File: config.mk
export PLATFORM = ihp-sg13g2
export DESIGN_NAME = mtm_alu_out_scheduler
export DESIGN_NICKNAME = d
export VERILOG_FILES = /design/src/rtl/mtm_alu_out_scheduler.sv
export SDC_FILE = /design/constraint.sdc
export NUM_CORES = 1
export LEC_CHECK = 0
export BUFFER_PORTS_ARGS = -buffer_cell sg13g2_buf_4
export CAP_MARGIN = 20
export CORE_ASPECT_RATIO = 0.6
export CORE_MARGIN = 20
export CORE_UTILIZATION = 55
export DETAILED_ROUTE_END_ITERATION = 8
export PLACE_DENSITY = 0.74
export SKIP_LAST_GASP = 1
export SLEW_MARGIN = 5
export SYNTH_ARGS = -nofsm -noshare
export SYNTH_HDL_FRONTEND = slang
export SYNTH_SLANG_ARGS = --single-unit
File: constraint.sdc
create_clock -name i_clk -period 1.6 [get_ports i_clk]
set_input_delay 0.32 -clock i_clk [delete_from_list [all_inputs] [get_ports i_clk]]
set_output_delay 0.32 -clock i_clk [all_outputs]
set_load 0.005 [all_outputs]
File: src/rtl/mtm_alu_out_scheduler.sv
// Output-side scheduler for the ALU serial link: queues result frames, holds one error frame,
// and issues one frame at a time, spaced so each issue lands while the serializer is idle.
module mtm_alu_out_scheduler #(
    parameter int RES_DEPTH = 4,
    parameter int DATA_CYC  = 56,
    parameter int ERR_CYC   = 12
) (
    input  logic        i_clk,
    input  logic        i_rst,
    input  logic        i_res_valid,
    output logic        o_res_ready,
    input  logic [31:0] i_res_c,
    input  logic [7:0]  i_res_ctl,
    input  logic        i_err_valid,
    output logic        o_err_ready,
    input  logic [7:0]  i_err_ctl,
    output logic        o_err_bad,
    output logic [31:0] o_c,
    output logic [7:0]  o_ctl_out,
    output logic        o_busy,
    output logic [15:0] o_sent_cnt
);
    // state  | meaning
    // IDLE   | nothing in flight; pick error slot first, then result FIFO
    // ISSUE  | one cycle: register chosen frame onto C/CTL_out, pop its source
    // WAIT   | frame being serialized; CTL_out idle until spacing elapses

    localparam int AW     = $clog2(RES_DEPTH);
    localparam int MAXCYC = (DATA_CYC > ERR_CYC) ? DATA_CYC : ERR_CYC;
    localparam int CW     = $clog2(MAXCYC) + 1;

    typedef enum logic [1:0] {
        S_IDLE  = 2'd0,
        S_ISSUE = 2'd1,
        S_WAIT  = 2'd2
    } state_t;

    state_t        r_state;
    logic [CW-1:0] r_cnt;
    logic          r_sel_err;
    logic [AW:0]   r_wr_ptr;
    logic [AW:0]   r_rd_ptr;
    logic [31:0]   r_mem_c   [RES_DEPTH];
    logic [6:0]    r_mem_ctl [RES_DEPTH];
    logic          r_err_full;
    logic [7:0]    r_err_code;
    logic          r_err_bad;
    logic [31:0]   r_c;
    logic [7:0]    r_ctl_out;
    logic [15:0]   r_sent_cnt;

    logic w_res_full;
    logic w_res_empty;
    logic w_push;
    logic w_err_xfer;
    logic w_err_legal;
    logic w_unused;

    assign w_res_empty = (r_wr_ptr == r_rd_ptr);
    assign w_res_full  = (r_wr_ptr[AW] != r_rd_ptr[AW]) &&
                         (r_wr_ptr[AW-1:0] == r_rd_ptr[AW-1:0]);
    assign w_push      = i_res_valid & ~w_res_full;
    assign w_err_xfer  = i_err_valid & ~r_err_full;
    assign w_err_legal = (i_err_ctl == 8'hC9) || (i_err_ctl == 8'h93) || (i_err_ctl == 8'hA5);
    // Bit 7 of the result control byte is never forwarded.
    assign w_unused    = i_res_ctl[7];

    assign o_res_ready = ~w_res_full;
    assign o_err_ready = ~r_err_full;
    assign o_err_bad   = r_err_bad;
    assign o_c         = r_c;
    assign o_ctl_out   = r_ctl_out;
    assign o_sent_cnt  = r_sent_cnt;
    assign o_busy      = (r_state != S_IDLE) | ~w_res_empty | r_err_full;

    always_ff @(posedge i_clk) begin
        if (w_push) begin
            r_mem_c[r_wr_ptr[AW-1:0]]   <= i_res_c;
            r_mem_ctl[r_wr_ptr[AW-1:0]] <= i_res_ctl[6:0];
        end
    end

    always_ff @(posedge i_clk) begin
        if (i_rst) begin
            r_state    <= S_IDLE;
            r_cnt      <= '0;
            r_sel_err  <= 1'b0;
            r_wr_ptr   <= '0;
            r_rd_ptr   <= '0;
            r_err_full <= 1'b0;
            r_err_code <= 8'h00;
            r_err_bad  <= 1'b0;
            r_c        <= 32'h0;
            r_ctl_out  <= 8'hFF;
            r_sent_cnt <= 16'h0;
        end else begin
            r_err_bad <= w_err_xfer & ~w_err_legal;
            if (w_push) begin
                r_wr_ptr <= r_wr_ptr + (AW+1)'(1);
            end
            if (w_err_xfer && w_err_legal) begin
                r_err_full <= 1'b1;
                r_err_code <= i_err_ctl;
            end
            case (r_state)
                S_IDLE: begin
                    r_ctl_out <= 8'hFF;
                    if (r_err_full) begin
                        r_sel_err <= 1'b1;
                        r_state   <= S_ISSUE;
                    end else if (!w_res_empty) begin
                        r_sel_err <= 1'b0;
                        r_state   <= S_ISSUE;
                    end
                end
                S_ISSUE: begin
                    if (r_sel_err) begin
                        r_c        <= 32'h0;
                        r_ctl_out  <= r_err_code;
                        r_cnt      <= CW'(ERR_CYC - 1);
                        r_err_full <= 1'b0;
                    end else begin
                        r_c       <= r_mem_c[r_rd_ptr[AW-1:0]];
                        r_ctl_out <= {1'b0, r_mem_ctl[r_rd_ptr[AW-1:0]]};
                        r_cnt     <= CW'(DATA_CYC - 1);
                        r_rd_ptr  <= r_rd_ptr + (AW+1)'(1);
                    end
                    r_sent_cnt <= r_sent_cnt + 16'd1;
                    r_state    <= S_WAIT;
                end
                S_WAIT: begin
                    r_ctl_out <= 8'hFF;
                    r_cnt     <= r_cnt - CW'(1);
                    // Leave one cycle early so cnt reads 1 during IDLE; issue-to-issue is then exactly *_CYC.
                    if (r_cnt == CW'(2)) begin
                        r_state <= S_IDLE;
                    end
                end
                default: begin
                    r_state <= S_IDLE;
                end
            endcase
        end
    end

endmodule

# ---- Word-level counts from Yosys, hierarchy flattened
# Memory sizes are Yosys's and may differ from the RTL's. A register that Yosys moved wholly into a read port is not among the register bits.
# Cells that the tools add are included.
dict set report classes {
  n_mux 20
  n_addsub 4
  bitwise_logic 10
  n_reduce_logical 12
  n_eq_ne 12
}
# cell n
set op_table {}
lappend op_table {{32-bit two-way mux} 1}
lappend op_table {{8-bit equality test, second input constant} 3}
lappend op_table {{16-bit by 1-bit adder with 16-bit output, second input constant} 1}
lappend op_table {{8-bit case mux with 2 select lines} 1}
lappend op_table {{2-bit two-way mux} 7}
lappend op_table {{7-bit case mux with 2 select lines} 1}
lappend op_table {{8-bit two-way mux} 1}
lappend op_table {{7-bit by 2-bit equality test with 1-bit output, second input constant} 1}
lappend op_table {{1-bit two-way mux} 7}
lappend op_table {{7-bit by 1-bit subtractor with 7-bit output, second input constant} 1}
lappend op_table {{3-bit by 1-bit adder with 3-bit output, second input constant} 2}
lappend op_table {{6-bit two-way mux} 1}
lappend op_table {{2-bit case mux with 3 select lines} 1}
lappend op_table {{2-bit AND reduction} 3}
lappend op_table {{2-bit nonzero test} 3}
lappend op_table {{1-bit NOT} 5}
lappend op_table {{2-bit inequality test, second input constant} 2}
lappend op_table {{1-bit bitwise AND} 3}
lappend op_table {{3-bit equality test} 1}
lappend op_table {{3-bit inequality test, second input constant} 1}
lappend op_table {{2-bit by 1-bit equality test with 1-bit output, second input constant} 1}
lappend op_table {{2-bit equality test} 1}
lappend op_table {{2-bit equality test, second input constant} 1}
lappend op_table {{1-bit logical AND} 2}
lappend op_table {{other kinds (5)} 7}
dict set report totals {
  ff_bits 82
  mem_count 2
  output_inout_bits 60
  ramBits 156
  inputBits 52
}
# name words word_bits rd rd_ports_with_merged_regs wr line
set memory_table {}
lappend memory_table {r_mem_c 4 32 1 1 1 43} ;# logic [31:0] r_mem_c [RES_DEPTH];
lappend memory_table {r_mem_ctl 4 7 1 1 1 44} ;# logic [6:0] r_mem_ctl [RES_DEPTH];

# ---- Depth between registers and ports, before layout
# Gate-level depths: netlist of run 1.
dict set report logic_depth {
  depth_word 7
  mapped_depth 9
  ltp_nobuf 5
}

# ---- Worst setup path before layout of run 1
# OpenSTA, ideal clock, no wires.
dict set report synth_timing {
  path_type {reg-to-reg}
  from {reg r_wr_ptr[0]}
  to {mem r_mem_c[0][21]}
  stages_incl_launch_ff 10
  slack_ps 418
  setup_time_ps 122
  synth_period_minus_slack_ps 1182
  arrival_time_ps 1061
  path_cell_list {dfrbpq_1 > buf_4 > xnor2_1 > and3_1 > buf_4 > or4_1 > buf_2 > buf_8 > buf_8 > mux2_1}
}
dict set report synth_via {
  elab_chain_cells 6
}
# element line
set synth_lines {}
lappend synth_lines {{from (decl)} 41} ;# logic [AW:0] r_wr_ptr;
lappend synth_lines {{from (signal assigned)} 99} ;# r_wr_ptr <= r_wr_ptr + (AW+1)'(1);
lappend synth_lines {{2-bit equality test} 61} ;# (r_wr_ptr[AW-1:0] == r_rd_ptr[AW-1:0]);
lappend synth_lines {{1-bit logical AND} 60} ;# assign w_res_full = (r_wr_ptr[AW] != r_rd_ptr[AW]) &&
lappend synth_lines {{1-bit NOT} 62} ;# assign w_push = i_res_valid & ~w_res_full;
lappend synth_lines {{1-bit bitwise AND} 62}
lappend synth_lines {{1-bit two-way mux} 77} ;# if (w_push) begin
lappend synth_lines {{1-bit two-way mux (not written as such)} 78} ;# r_mem_c[r_wr_ptr[AW-1:0]] <= i_res_c;
lappend synth_lines {{to (decl)} 43}
# Several ways; a longest one is shown, not always the timed one.

# ---- Final worst setup path of run 1
dict set report layout_timing {
  from {reg r_wr_ptr[0]}
  to {out o_res_ready}
}
dict set report layout_via {
  elab_chain_cells 3
}
# element line
set layout_lines {}
lappend layout_lines {{2-bit equality test} 61}
lappend layout_lines {{1-bit logical AND} 60}
lappend layout_lines {{1-bit NOT} 68} ;# assign o_res_ready = ~w_res_full;
lappend layout_lines {{to (decl)} 11} ;# output logic o_res_ready,
# No other way between the ends.

==> results.yml, run 1 <==
die:
  pin_count: 112
  die_w_um: 283.5
  taps: 0
  num_rows: 37
  die-area_um2: 52740
  dieHeight_um: 186.1
  coreArea_um2: 33970
  start_util_pct: 57.58
timing:
  skew_ns: 0.008364
  fin_setup_tns_ns: 0
  layout_min_cycle_time_ns: 1.461
  relSlewSlack_pct: 87.08
  max_freq_ghz: 0.6846
  finalSetupViolCount: 0
  fin_hold_ws_ns: 0.2311
  tightestPinTransition_ns: 0.3240
  finalMaxSlewViolations: 0
  final_hold_viol_count: 0
  grt_setup_unrepaired: "no"
  finalCritPeriodShare_pct: 91.29
  fanout_violations: 0
clock_network:
  cts_resized: 0
  postCtsSetupBuffers: 0
  clk_pin_slew_ns: 0.03
  clock_latency_ns: 0.29
  cts_max_path_buffers: 3
  clock-sinks: 240
  ctsHoldBuffers: 0
  cts_root_buf: "buf_8"
  cts_tree: "built"
  cts_htree_levels: 3
  cts_made_buffers: 39
worst_setup_path:
  cp-end-kind: "output pin"
  worst-setup-path-type: "register to output pin"
  worst-path-max-fanout: 7
  cp_cell_sequence: "xnor2_1 > and3_1 > inv_1 > buf_4"
  arrival_ns: 1.14
  cp-start-kind: "register"
  r2r_setup_slack_ns: 0.20
  required_ns: 1.28
  r2r-start: "r_wr_ptr[0]"
  rr_worst_depth: 6
  critPathMaxStageDelay_ns: 0.26
  critPathSlowestCell: "and3_1"
  r2r_end: "r_mem_c[0][12]"
route:
  antenna_left: 0
  drcViolationCount: 0
  drt_pass1_iterations: 4
  wire_per_inst_um: 27.25
  viasPerCell: 5.488
  vias: 6585
  drt-total-wl_um: 32700
  drt-initial-drc-count: 209
global_routing:
  grt_usage_pct: 8.219
  antenna_found_initial: 0
  grt_pass1_vias: 7310
  grt_pass1_wl_um: 50820
  grt_overflow_total: 0
  grt_max_degree: 9
synthesis:
  synthCells: 787
  synth_area_um2: 19560
  ys_types: 32
  syn_avg_cell_area_um2: 24.85
  synth_ff_type: "dfrbpq_1"
  yosys-top-cells-area: "dfrbpq_1, mux2_1, mux4_1"
  synth_seq_area_share_pct: 60.12
  yosys.area.top_type: "dfrbpq_1"
  yosysWarnings: 1
  ys_ff_latch: 240
  post-synth-top-area-fraction_pct: 60.12
pwr:
  leakage_nw: 767.3
  powerDensity_nw_per_um2: 713.7
  ir_drop_mv: 14.50
min_path:
  hold_path_depth: 3
  hold_start: "i_res_valid"
  worstHoldEndpoint: "r_wr_ptr[0]"
  hold_path_class: "primary input to register"
status:
  outcome: "completed"
finish:
  fill_cells: 1410
  design_area_um2: 24650
  diodes: 0
  nets: 1252
  drive_gt1_share_pct: 14.75
  utilization_pct: 72.57
  syn2layout_area_growth_pct: 26.04
  final_cell_mix: "dfrbpq_1, tiehi, mux2_1, buf_4, nor2_1"
flow_run:
  max_cap_viol_count: 0
placed_design:
  dpl_cell_area_um2: 22990
  io_buffers: 110
  gp_congestion: 0.5131
  dp_hpwl_um: 24980
## cells by family (layout without fill, tap and decap cells)
group,count (synthesis),after routing,share of synthesized area (%)
mux,207,207,23.18
xor+xnor,16,16,1.187
flops,240,240,60.12
compound gates,83,83,4.233
buf+inv,73,247,3.683
other cells,1,240,0.03711
simple gates,167,167,7.561
## report_power, final
group          switching (W)  internal [W]
Sequential          0.000486       0.00978
Combinational       0.000877       0.00145
Clock                0.00169       0.00331
## metal layers
layer	GRT usage, %	wire (µm)	vias up
Metal1	-	-	3651
Metal5	0	0	-
Metal2	18.56	16590	2906
Metal3	14.72	15990	28
Metal4	0	118	0
## synth_stat cells (all sizes together), types with 12 or more instances
library cell / number
nor2: 64
mux2: 168
buf: 57
a21oi: 34
nand2: 23
a22oi: 33
dfrbpq: 240
mux4: 39
nor3: 13
nor2b: 20
inv: 16
o21ai: 12
## flip-flops by register name, indices dropped and copies added, names as in the netlist, named ones only
signal,flops
o_c,32
r_wr_ptr,3
o_sent_cnt,16
r_state,2
r_mem_ctl,28
r_cnt,7
r_rd_ptr,3
r_err_full,1
o_ctl_out,8
r_err_code,8
r_sel_err,1
o_err_bad,1
r_mem_c,128
## per-stage QoR
stage / worst slack [ns] / instances / total power [W]
floorplan: 0.4177 / 1026 / 0.01188
global placement: 0.2128 / 1159 / 0.01259
detailed placement: 0.2072 / 1159 / 0.01266
CTS: 0.1240 / 1200 / 0.01768
global route: 0.05592 / 1200 / 0.01816
finish: 0.1393 / 1200 / 0.01760
## worst max path at each step
stage,endpoint,startpoint,slack (ns),cells after the start
finish,o_res_ready,r_wr_ptr[0],0.14,4
global route,o_res_ready,r_wr_ptr[0],0.06,4
CTS,o_res_ready,r_wr_ptr[0],0.12,4
detailed placement,r_mem_c[0][12],r_wr_ptr[0],0.21,6
global placement,r_mem_c[0][13],r_wr_ptr[0],0.21,6
floorplan,r_mem_c[0][21],r_wr_ptr[0],0.42,9
## area by class of cell
cell class / instances / area (µm²) / area share (%)
multi-input cells: 473 / 7074 / 28.70
clock buffers: 41 / 1664 / 6.749
flip-flops and latches: 240 / 11760 / 47.69
tie cells: 240 / 1742 / 7.066
repair buffers: 190 / 2328 / 9.443
inverters: 16 / 87.09 / 0.3533
## critical path: cells and delay by family, from the launching register on
family                    cells  cell delay, ns
DFF                           1            0.25
and+or+nand+nor               1            0.26
buffers and inverters         2            0.22
xor gates and xnor gates      1            0.13
(Power assumes the default switching activity.)
==> run 2: changes to the inputs <==
Settings changed: RECOVER_POWER set to 25, SETUP_SLACK_MARGIN set to 0.4, TNS_END_PERCENT set to 30.
==> results.yml, run 2 (same netlist as run 1, synthesis figures left out) <==
worst_setup_path:
  arrival_ns: 1.45
  critPathMaxStageDelay_ns: 0.20
  required_ns: 1.76
  cpLargestDelayFamily: "buffers and inverters"
  cp-start-kind: "register"
  crit_buf_inv: 3
  worst-path-max-fanout: 8
  cp-end-kind: "register"
  worst-setup-path-type: "register to register"
  critPathSlowestCell: "dfrbpq_1"
  cp_cell_sequence: "xor2_1 > and3_1 > buf_4 > nor3_2 > buf_8 > buf_1 > mux2_1"
global_routing:
  grt_usage_pct: 8.332
  grt_overflow_total: 0
  antenna_found_initial: 0
  grt_max_degree: 9
  grt_pass1_wl_um: 51580
  grt_pass1_vias: 7397
clock_network:
  ctsHoldBuffers: 0
  cts_htree_levels: 3
  clock-sinks: 240
  cts_max_path_buffers: 3
  clk_pin_slew_ns: 0.03
  cts_root_buf: "buf_8"
  cts_tree: "built"
  cts_made_buffers: 39
  clock_latency_ns: 0.28
timing:
  finalMaxSlewViolations: 0
  grt_setup_unrepaired: "yes"
  fin_setup_tns_ns: 0
  relSlewSlack_pct: 87.17
  max_freq_ghz: 0.7786
  final_hold_viol_count: 0
  finalSetupViolCount: 0
  skew_ns: 0.008442
  tightestPinTransition_ns: 0.3216
  fanout_violations: 0
  layout_min_cycle_time_ns: 1.284
  finalCritPeriodShare_pct: 80.27
route:
  viasPerCell: 5.464
  drcViolationCount: 0
  vias: 6672
  antenna_left: 0
  drt_pass1_iterations: 4
  wire_per_inst_um: 27.26
  drt-total-wl_um: 33280
  drt-initial-drc-count: 219
pwr:
  leakage_nw: 740.4
  ir_drop_mv: 14.40
  power_frac_comb_pct: 13.4
  clock_power_share_pct: 28.4
  powerDensity_nw_per_um2: 702.7
  p_seq_share_pct: 58.2
  power_switching_w: 0.003073
  p_int_w: 0.01456
  p_sw_share_pct: 17.43
die:
  start_util_pct: 57.58
  pin_count: 112
  taps: 0
  die_w_um: 283.5
  num_rows: 37
  die-area_um2: 52740
  dieHeight_um: 186.1
  coreArea_um2: 33970
finish:
  seqCellArea_um2: 11770
  nets: 1273
  diodes: 0
  layout_commonest_cell: "tiehi"
  design_area_um2: 25090
  final_cell_mix: "tiehi, dfrbpq_1, mux2_1, buf_4, nor2_1"
  multi_input_area_um2: 7096
  fill_cells: 1391
  syn2layout_area_growth_pct: 28.29
  drive_gt1_share_pct: 12.37
  largest_register_ffs: 128
placed_design:
  dp_hpwl_um: 24980
  dpl_cell_area_um2: 22990
  gp_congestion: 0.5131
  io_buffers: 110
flow_run:
  max_cap_viol_count: 0
status:
  outcome: "completed"
min_path:
  hold_path_class: "primary input to register"
## run 2: per-layer routing
metal	vias up	part of all wire [%]	track usage, %	wire length [µm]
Metal3	37	48	14.85	16090
Metal5	-	0	0	0
Metal1	3700	-	-	-
Metal4	0	1.0	0	339
Metal2	2935	51	18.91	16850
## run 2: final cells by class
class | instances | area share (%)
clock buffers | 41 | 6.630
multi-input cells | 473 | 28.28
repair buffers | 211 | 10.90
inverters | 16 | 0.3543
flip-flops and latches | 240 | 46.90
tie cells | 240 | 6.941
## run 2: timing repair
| item | in CTS | in global routing |
|---|---|---|
| setup endpoints to repair | 187 | 165 |
| setup buffers | 18 | 3 |
| pin swaps | 6 | 3 |
| resized for setup | 35 | 24 |
## run 2: through the flow
stage / hold WS, ns / worst slack [ns] / power (W) / std cells / util [%]
2_1_floorplan: 0.2708 / 0.4177 / 0.01188 / 1026 / -
3_3_place_gp: 0.2823 / 0.2128 / 0.01259 / 1159 / 67.67
3_5_place_dp: 0.2905 / 0.2072 / 0.01266 / 1159 / 67.67
4_1_cts: 0.2133 / 0.3464 / 0.01773 / 1218 / 73.45
5_1_grt: 0.2037 / 0.1560 / 0.01820 / 1221 / 73.87
6_report: 0.2357 / 0.3157 / 0.01763 / 1221 / 73.87
## run 2: power groups by stage
stage | clock network, W | logic [W] | registers (W)
3_3_place_gp | 0 | 0.00228 | 0.0103
5_1_grt | 0.00525 | 0.00259 | 0.0104
3_5_place_dp | 0 | 0.00232 | 0.0103
2_1_floorplan | 0 | 0.00176 | 0.0101
4_1_cts | 0.00505 | 0.00240 | 0.0103
6_report | 0.00501 | 0.00237 | 0.0103
## run 2: final timing paths
check | from | end | slack, ns | cells past startpoint
worst max register to register | r_wr_ptr[2] | r_mem_c[3][19] | 0.32 | 7
worst min-delay path | i_res_valid | r_wr_ptr[0] | 0.24 | 3
worst min register to register | r_err_code[7] | r_err_code[7] | 0.29 | 2
worst max-delay path | r_wr_ptr[2] | r_mem_c[3][19] | 0.32 | 7
## run 2: tightest hold or removal path, stage by stage
cell and delay, ns:
buf_4 0.07, nand3b_1 0.04, a21oi_1 0.05
